==> src/rtl/muldiv_sequencer.sv <==
// muldiv_sequencer: iterative signed multiply / restoring divide owning HI/LO,
// with a stall interlock for HI/LO-class instructions while an operation runs.
module muldiv_sequencer #(
  parameter int WIDTH = 32
) (
  input  logic             clk,
  input  logic             reset,
  input  logic             issue,
  input  logic [5:0]       funct,
  input  logic [WIDTH-1:0] rs_val,
  input  logic [WIDTH-1:0] rt_val,
  output logic             stall,
  output logic             busy,
  output logic             done,
  output logic             rd_valid,
  output logic [WIDTH-1:0] rd_data,
  output logic             div_by_zero,
  output logic [WIDTH-1:0] hi,
  output logic [WIDTH-1:0] lo
);
  localparam int CW = $clog2(WIDTH);
  typedef enum logic [1:0] {IDLE, MUL, DIV, FIX} stateT;
  stateT state;
  logic [CW-1:0] cnt;
  logic [WIDTH-1:0] opA, accHi, accLo, magRs, magRt, quoSigned, remSigned;
  logic signA, signB, isDiv, divZero;
  logic isMult, isDivOp, isMfhi, isMflo, hiLoClass, accept, divGe;
  logic [WIDTH:0] mulSum, divShift;
  logic [2*WIDTH-1:0] prod, prodSigned;
  assign isMult = funct == 6'b011000;
  assign isDivOp = funct == 6'b011010;
  assign isMfhi = funct == 6'b010000;
  assign isMflo = funct == 6'b010010;
  assign hiLoClass = isMult || isDivOp || isMfhi || isMflo;
  assign busy = state != IDLE;
  assign stall = issue && hiLoClass && busy;
  assign accept = issue && hiLoClass && !busy;
  assign magRs = rs_val[WIDTH-1] ? -rs_val : rs_val;
  assign magRt = rt_val[WIDTH-1] ? -rt_val : rt_val;
  // accHi/accLo hold {partial product, multiplier} for MUL and {remainder, quotient} for DIV
  assign mulSum = {1'b0, accHi} + (accLo[0] ? {1'b0, opA} : '0);
  assign divShift = {accHi, accLo[WIDTH-1]};
  assign divGe = divShift >= {1'b0, opA};
  assign prod = {accHi, accLo};
  assign prodSigned = (signA ^ signB) ? -prod : prod;
  assign quoSigned = (signA ^ signB) ? -accLo : accLo;
  assign remSigned = signA ? -accHi : accHi;
  always_ff @(posedge clk) begin
    if (reset) begin
      state <= IDLE;
      cnt <= '0;
      opA <= '0;
      accHi <= '0;
      accLo <= '0;
      signA <= 1'b0;
      signB <= 1'b0;
      isDiv <= 1'b0;
      divZero <= 1'b0;
      hi <= '0;
      lo <= '0;
      rd_data <= '0;
      rd_valid <= 1'b0;
      done <= 1'b0;
      div_by_zero <= 1'b0;
    end else begin
      done <= 1'b0;
      rd_valid <= 1'b0;
      div_by_zero <= 1'b0;
      case (state)
        IDLE: if (accept) begin
          if (isMfhi || isMflo) begin
            rd_data <= isMfhi ? hi : lo;
            rd_valid <= 1'b1;
          end else begin
            signA <= rs_val[WIDTH-1];
            signB <= rt_val[WIDTH-1];
            isDiv <= isDivOp;
            divZero <= rt_val == '0;
            opA <= isDivOp ? magRt : magRs;
            accHi <= '0;
            accLo <= isDivOp ? magRs : magRt;
            cnt <= '0;
            state <= isDivOp ? DIV : MUL;
          end
        end
        MUL: begin
          {accHi, accLo} <= {mulSum, accLo[WIDTH-1:1]};
          cnt <= cnt + 1'b1;
          if (cnt == CW'(WIDTH - 1)) state <= FIX;
        end
        DIV: begin
          accHi <= divGe ? divShift[WIDTH-1:0] - opA : divShift[WIDTH-1:0];
          accLo <= {accLo[WIDTH-2:0], divGe};
          cnt <= cnt + 1'b1;
          if (cnt == CW'(WIDTH - 1)) state <= FIX;
        end
        FIX: begin
          // a zero divisor leaves the dividend magnitude in the remainder, so remSigned restores rs_val
          if (isDiv) begin
            lo <= divZero ? '1 : quoSigned;
            hi <= remSigned;
            div_by_zero <= divZero;
          end else {hi, lo} <= prodSigned;
          done <= 1'b1;
          state <= IDLE;
        end
      endcase
    end
  end
endmodule

==> config.mk <==
export PLATFORM = ihp-sg13g2
export DESIGN_NAME = muldiv_sequencer
export DESIGN_NICKNAME = d
export VERILOG_FILES = /design/src/rtl/muldiv_sequencer.sv
export SDC_FILE = /design/constraint.sdc
export NUM_CORES = 1
export LEC_CHECK = 0
export ABC_CLOCK_PERIOD_IN_PS = 4200
export BUFFER_PORTS_ARGS = -buffer_cell sg13g2_buf_4
export CORE_UTILIZATION = 61
export CTS_BUF_LIST = sg13g2_buf_8 sg13g2_buf_16
export DETAILED_ROUTE_END_ITERATION = 12
export HOLD_SLACK_MARGIN = 0.06
export PLACE_DENSITY = 0.82
export SYNTH_ARGS = -nofsm -noshare
export SYNTH_HDL_FRONTEND = slang
export SYNTH_SLANG_ARGS = --single-unit
export TNS_END_PERCENT = 50
==> constraint.sdc <==
create_clock -name clk -period 4.2 [get_ports clk]
set_input_delay 0.42 -clock clk [delete_from_list [all_inputs] [get_ports clk]]
set_output_delay 0.42 -clock clk [all_outputs]
set_load 0.05 [all_outputs]
==> qor.txt, run 1 <==
Critical path class -> reg -> reg
Most frequent cells in the layout -> nor2_1 (288), nand2_1 (259), o21ai_1 (241)
Crit path arrival time -> 3.44 ns
Worst path slowest cell -> a221oi_1
First-pass GRT wire length -> 130000 um
Power consumption -> 4.78 mW
Post-synthesis xor/xnor area fraction -> 9.98%
Yosys cell types -> 36
Slew @ Worst Pin -> 0.538 ns
Setup WS post-layout -> 0.930 ns
CTS Root Cell -> buf_8
Diode count -> 0
Htree depth -> 2
Critical Path End Type -> flip-flop
Mux cell area share after synthesis -> 2.43%
Die W -> 265 um
Sequential share of the synthesized area -> 31.4%
Area growth from synthesis to final layout -> 14.1%
Max frequency -> 306 MHz
RSZ-0062 raised after global routing -> no
Metal2 wire length -> 38900 um
Yosys warnings -> 1
Final period util -> 77.9%
# nets final -> 2927
Largest net degree at the start of global routing -> 9
Rel. slew slack -> 78.5%
Max Cap Violations -> 0
Slowest stage delay, CP -> 0.35 ns
Post-Place Setup Slack -> 1.04 ns
RePlAce Congestion -> 0.596
Final setup viols -> 0
WL final -> 86600 um
PwrDens -> 130 nW/um^2
Grt ovf -> 0
DR vias/cell -> 6.81
Row cnt -> 60
Initial Util -> 61.9%
CTS resizes -> 0
Status -> completed
DRC Markers -> 0
Metal4 routed WL -> 9020 um
Fin util -> 70.6%
Cells after synthesis -> 2528
Commonest non-fill, non-tap cell in the layout -> nor2_1
TNS Setup -> 0 ns
Io pins -> 174
Synthesized area -> 32100 um^2
CP most frequent cell -> buf_1
# Taps -> 0
Simple-gate share of the synthesized area -> 27.4%
Reg area -> 10100 um^2
Post-CTS setup buffer count -> 0
Max Clock Skew -> 0.00890 ns
Longest Clk Path Bufs -> 3
Core area -> 51900 um^2
Final Max Tran Viols -> 0
Worst vdd ir -> 4140 uV
Average size of a mapped cell -> 12.7 um^2
Crit-path cells -> inv_1, a221oi_1, nor2_1, nor3_1, or3_1, a22oi_1, a21o_1, o21ai_1, a221oi_1, buf_1, buf_1, buf_1, nor4_1, xnor2_1, nand2_1, a21oi_1
Layout fillers -> 2567
Initial antenna violation count -> 0
DP HPWL -> 71400 um
Final number of hold-violating endpoints -> 0
Vias in the first global route -> 18.4k
WP data required -> 4.37 ns
WL/cell -> 30.3 um
Footprint of the multi-input gates -> 19000 um^2
Clk slew on worst S/H paths -> 0.03 ns
Maximum net fanout on the critical path -> 8
Hold Crit Class -> reg -> reg
TritonCTS clock tree -> done
Post-DRT Antenna Nets -> 0
Die ar. -> 70000 um^2
Period minus WS final -> 3.27 ns
Total CTS buffers -> 31
Hold_buf cts -> 0
Leak pwr -> 1160 nW
Largest family of logic cells by synthesized area -> simple AND/OR/NAND/NOR gates
Compound-Gate Fraction of Synth Area -> 19.4%
Fraction of layout instances using a drive strength above 1 -> 7.78%
Port bufs -> 173
Vias -> 19.4k
DRT Pass-1 Iters -> 5
Total GRT Usage -> 15.9%
Number of DRC markers in iteration 0 -> 1791
Synthesized flop and latch total -> 206
Clock tree sinks -> 206
Startpoint types -> flip-flop
Worst skew pair latency -> 0.31 ns
Max-fanout violation count -> 0
Die height -> 265 um
Metal3 WL -> 38400 um
Placed inst area -> 35300 um^2
Final instance area -> 36700 um^2
[final timing paths]
check / startpoint / to / slack, ns / depth (start not counted)
setup reg to reg: accHi[1]$_SDFFE_PP0P_ / accHi[6]$_SDFFE_PP0P_ / 0.93 / 16
setup / recovery: accHi[1]$_SDFFE_PP0P_ / accHi[6]$_SDFFE_PP0P_ / 0.93 / 16
hold reg to reg: rd_data[17]$_SDFFE_PP0P_ / rd_data[17]$_SDFFE_PP0P_ / 0.31 / 2
hold / removal: rd_data[17]$_SDFFE_PP0P_ / rd_data[17]$_SDFFE_PP0P_ / 0.31 / 2
[through the flow]
stage                     hold slack, ns  instances
after floorplan                    0.271       2733
after global placement             0.298       2821
after detailed placement           0.306       2821
after CTS                          0.315       2855
after global routing               0.333       2855
final                              0.313       2855
[per-layer routing]
metal	vias to the layer above	part of all wire, %	track usage [%]
Metal2	9041	45	37.6
Metal5	-	0.33	0
Metal4	40	10	2.28
Metal3	1162	44	25.2
Metal1	9188	-	-
[state kept, by name, indices dropped and copies added (netlist names)]
register     count
accHi           32
accLo           32
hi              32
lo              32
opA             32
rd_data         32
cnt              5
state            2
divZero          1
div_by_zero      1
done             1
isDiv            1
rd_valid         1
signA            1
signB            1
[synth_stat cells]
library cell | n | area share, %
or4_1 | 8 | 0.36
xnor2_1 | 157 | 7.1
nand2_1 | 259 | 5.9
and3_1 | 19 | 0.75
o21ai_1 | 241 | 6.8
nor2_1 | 288 | 6.5
a21oi_1 | 212 | 6.0
tiehi | 1 | 0.023
and4_1 | 7 | 0.32
inv_1 | 93 | 1.6
nand3b_1 | 18 | 0.71
nor2b_2 | 2 | 0.079
a21o_1 | 25 | 0.99
nor2_2 | 2 | 0.068
buf_1 | 249 | 5.6
nor3_2 | 3 | 0.15
buf_4 | 18 | 0.81
nand3_1 | 55 | 1.6
and2_1 | 42 | 1.2
nand2b_1 | 68 | 1.9
nor4_2 | 5 | 0.34
nor4_1 | 30 | 1.0
buf_8 | 3 | 0.22
a221oi_1 | 52 | 2.3
nor2b_1 | 31 | 0.88
nand2_2 | 2 | 0.068
buf_2 | 38 | 1.1
or2_1 | 25 | 0.71
nand4_1 | 36 | 1.2
xor2_1 | 64 | 2.9
nor3_1 | 118 | 3.3
dfrbpq_1 | 206 | 31
a21oi_2 | 1 | 0.045
or3_1 | 10 | 0.40
a22oi_1 | 97 | 3.3
mux2_1 | 43 | 2.4
[worst max-delay path, delay by kind of cell (launching register included)]
| kind | cells | cell delay (ns) |
|---|---|---|
| compound gates | 6 | 1.20 |
| buf+inv | 4 | 0.70 |
| xor+xnor | 1 | 0.13 |
| flops | 1 | 0.26 |
| simple gates | 5 | 0.84 |
[cell type report]
cell class	count	share of cell area, %
sequential	206	27.5
tie	206	4.08
clock inverter	1	0.0198
timing repair buffer	396	11.3
inverter	93	1.38
multi-input combinational	1920	51.9
clock buffer	33	3.79
[power by group]
| part | internal [mW] | switching [mW] | total [mW] |
|---|---|---|---|
| Clock | 1.05 | 0.602 | 1.65 |
| Sequential | 2.68 | 0.0139 | 2.69 |
| Combinational | 0.157 | 0.275 | 0.432 |
[cells by family after synthesis]
| logic type | after synthesis |
|---|---|
| buf+inv | 401 |
| xor+xnor | 221 |
| compound gates | 628 |
| mux | 43 |
| simple gates | 1028 |
| other cells | 1 |
| flops | 206 |
Note: power is estimated with default switching activity, not from simulation.
==> run 2: changes to the inputs <==
--- a/config.mk
+++ b/config.mk
@@ -5,13 +5,13 @@
 export SDC_FILE = /design/constraint.sdc
 export NUM_CORES = 1
 export LEC_CHECK = 0
-export ABC_CLOCK_PERIOD_IN_PS = 4200
+export ABC_CLOCK_PERIOD_IN_PS = 2730
 export BUFFER_PORTS_ARGS = -buffer_cell sg13g2_buf_4
-export CORE_UTILIZATION = 61
+export CORE_UTILIZATION = 56
 export CTS_BUF_LIST = sg13g2_buf_8 sg13g2_buf_16
 export DETAILED_ROUTE_END_ITERATION = 12
 export HOLD_SLACK_MARGIN = 0.06
-export PLACE_DENSITY = 0.82
+export PLACE_DENSITY = 0.79
 export SYNTH_ARGS = -nofsm -noshare
 export SYNTH_HDL_FRONTEND = slang
 export SYNTH_SLANG_ARGS = --single-unit
==> constraint.sdc (replaced) <==
create_clock -name clk -period 2.73 [get_ports clk]
set_input_delay 0.273 -clock clk [delete_from_list [all_inputs] [get_ports clk]]
set_output_delay 0.273 -clock clk [all_outputs]
set_load 0.05 [all_outputs]
==> qor.txt, run 2 (synthesis results as in run 1) <==
CP top delay family -> simple AND/OR/NAND/NOR gates
Startpoint types -> flip-flop
Die ar. -> 75400 um^2 (+7.7%)
Vias -> 19.5k (+0.60%)
Worst hold slack -> 0.143 ns (-0.170 ns)
Final instance area -> 37300 um^2 (+1.7%)
WL final -> 89500 um (+3.4%)
Clock tree sinks -> 206 (unchanged)
Commonest non-fill, non-tap cell in the layout -> nor2_1
Critical Path End Type -> flip-flop
Crit-path cells -> nor4_2, nand4_1, buf_2, nor4_2, nand3_1, nor4_2, a21oi_2, nor2b_2, nand3_1, nor3_2, nand2_2, o21ai_1, xor2_1, o21ai_1
Largest net degree at the start of global routing -> 9 (unchanged)
RePlAce Congestion -> 0.599 (+0.49%)
Fraction of layout instances using a drive strength above 1 -> 8.94% (+1.2 points)
Setup WS post-layout -> 0.0862 ns (-0.844 ns)
Hold Crit Depth -> 2 (unchanged)
Worst Reg2Reg Path Length in Cells -> 14 (-2)
Power consumption -> 7.39 mW (+55%)
Hold_buf cts -> 0 (unchanged)
Port bufs -> 173 (unchanged)
TritonCTS clock tree -> done
Post-DRT Antenna Nets -> 0 (unchanged)
Worst skew pair latency -> 0.32 ns (about the same)
Grt ovf -> 0 (unchanged)
R2R Setup Slk -> 0.09 ns (-0.84 ns)
Number of DRC markers in iteration 0 -> 1932 (+7.9%)
Hold endpoint -> rd_data[11]$_SDFFE_PP0P_
CTS Root Cell -> buf_8
Slowest stage delay, CP -> 0.29 ns (-0.06 ns)
Vias in the first global route -> 18.5k (+0.12%)
Reg-to-Reg End -> hi[23]$_SDFFE_PP0P_
Placed inst area -> 35700 um^2 (+1.2%)
Max frequency -> 378 MHz (+24%)
Hold Crit Class -> in -> reg
Core area -> 56900 um^2 (+9.6%)
CP most frequent cell -> nor4_2
Total CTS buffers -> 31 (unchanged)
Period minus WS final -> 2.64 ns (-0.626 ns)
DR vias/cell -> 6.69 (-1.7%)
WP buf/inv -> 1 (-3)
Critical path class -> reg -> reg
Slew @ Worst Pin -> 0.557 ns (+0.0187 ns)
Rel. slew slack -> 77.8% (-0.75 points)
Area growth from synthesis to final layout -> 16.1%
Reg2reg start -> accLo[3]$_SDFFE_PP0P_
Max-fanout violation count -> 0 (unchanged)
Crit path arrival time -> 2.84 ns (-0.60 ns)
Diode count -> 0 (unchanged)
# nets final -> 2993 (+2.3%)
Clk slew on worst S/H paths -> 0.03 ns (about the same)
Die W -> 275 um (+3.8%)
Maximum net fanout on the critical path -> 4 (-4)
Final period util -> 96.8% (+19 points)
PwrDens -> 198 nW/um^2 (+52%)
Die height -> 275 um (+3.8%)
DRC Markers -> 0 (unchanged)
Initial antenna violation count -> 0 (unchanged)
Final setup viols -> 0 (unchanged)
Leak pwr -> 1430 nW (+23%)
# Taps -> 0 (unchanged)
Most frequent cells in the layout -> nor2_1 (288), buf_1 (263), nand2_1 (257)
Longest Clk Path Bufs -> 3 (unchanged)
Status -> completed
Max Cap Violations -> 0 (unchanged)
Htree depth -> 2 (unchanged)
Row cnt -> 63 (+5.0%)
Final Max Tran Viols -> 0 (unchanged)
Worst path slowest cell -> nor4_2
Total GRT Usage -> 15.0% (-0.93 points)
WL/cell -> 30.6 um (+1.0%)
Post-Place Setup Slack -> -0.120 ns (-1.16 ns)
Max Clock Skew -> 0.0169 ns (+0.00801 ns)
Worst vdd ir -> 6020 uV (+46%)
Min-delay src -> reset
WP data required -> 2.92 ns (-1.45 ns)
Final number of hold-violating endpoints -> 0 (unchanged)
DRT Pass-1 Iters -> 5 (unchanged)
First-pass GRT wire length -> 133000 um (+2.2%)
Initial Util -> 56.5% (-5.4 points)
Layout fillers -> 2979 (+16%)
Io pins -> 174 (unchanged)
DP HPWL -> 74000 um (+3.5%)
run 2: cell count changes in the layout (fill, tap and decap cells not counted), moves of 2 or more:
cell     before  now
nand2_2       2    4
a21oi_1     212  209
nor4_2        5    7
buf_4       173  176
buf_1       223  263
buf_2         0   22
nor3_1      118  114
a21oi_2       1    4
nor3_2        3    7
nor4_1       30   28
nand2_1     259  257
run 2: worst reg2reg max path, delay by kind of cell (launching register included):
kind / cells / stage delay (ns)
AND/OR/NAND/NOR: 9 / 1.77
AO/OA/AOI/OAI: 3 / 0.32
flip-flops: 1 / 0.18
XOR/XNOR: 1 / 0.13
buffers and inverters: 1 / 0.12
run 2: per-stage QoR:
stage | std cells | setup TNS [ns] | utilization [%]
after floorplan | 2733 | 0 | -
after global placement | 2874 | 0 | 62.7
after detailed placement | 2875 | -0.136 | 62.7
after CTS | 2910 | 0 | 65.2
after global routing | 2921 | -0.150 | 65.5
final | 2921 | 0 | 65.5
run 2: worst max-delay path by stage:
stage / from / end / slack, ns / cells past startpoint
global route: opA[21]$_SDFFE_PP0P_ / accHi[12]$_SDFFE_PP0P_ / -0.05 / 16
finish: accLo[3]$_SDFFE_PP0P_ / hi[23]$_SDFFE_PP0P_ / 0.09 / 14
detailed placement: accLo[0]$_SDFFE_PP0P_ / accHi[21]$_SDFFE_PP0P_ / -0.12 / 19
global placement: accHi[8]$_SDFFE_PP0P_ / accHi[29]$_SDFFE_PP0P_ / 0.1 / 16
CTS: accLo[0]$_SDFFE_PP0P_ / accHi[21]$_SDFFE_PP0P_ / 0.03 / 20
floorplan: rt_val[0] / accLo[30]$_SDFFE_PP0P_ / 0.23 / 19
run 2: cell type report:
class | instances | area, um^2 | area share, %
timing repair buffer | 462 | 4690 | 12.6
clock buffer | 33 | 1390 | 3.72
sequential | 206 | 10100 | 27.1
inverter | 93 | 508 | 1.36
clock inverter | 1 | 7.26 | 0.0195
multi-input combinational | 1920 | 19100 | 51.3
tie | 206 | 1500 | 4.01
run 2: routing by layer:
layer | vias up | global-route usage (%) | wire, um
Metal5 | - | 0 | 248
Metal4 | 26 | 2.64 | 9770
Metal3 | 1231 | 23.5 | 39600
Metal2 | 8982 | 35.2 | 39900
Metal1 | 9309 | - | -
run 2: power by group:
group	switching [mW]	internal, mW	total [mW]
Sequential	0.0192	4.12	4.14
Combinational	0.427	0.257	0.684
Clock	0.952	1.62	2.57
run 2: repair_timing:
item                       4_1_cts  5_1_grt
gates resized for setup          1       19
pin swaps                        1       12
gates cloned                     0        0
setup endpoints to repair        3       38
setup buffers                    1       11
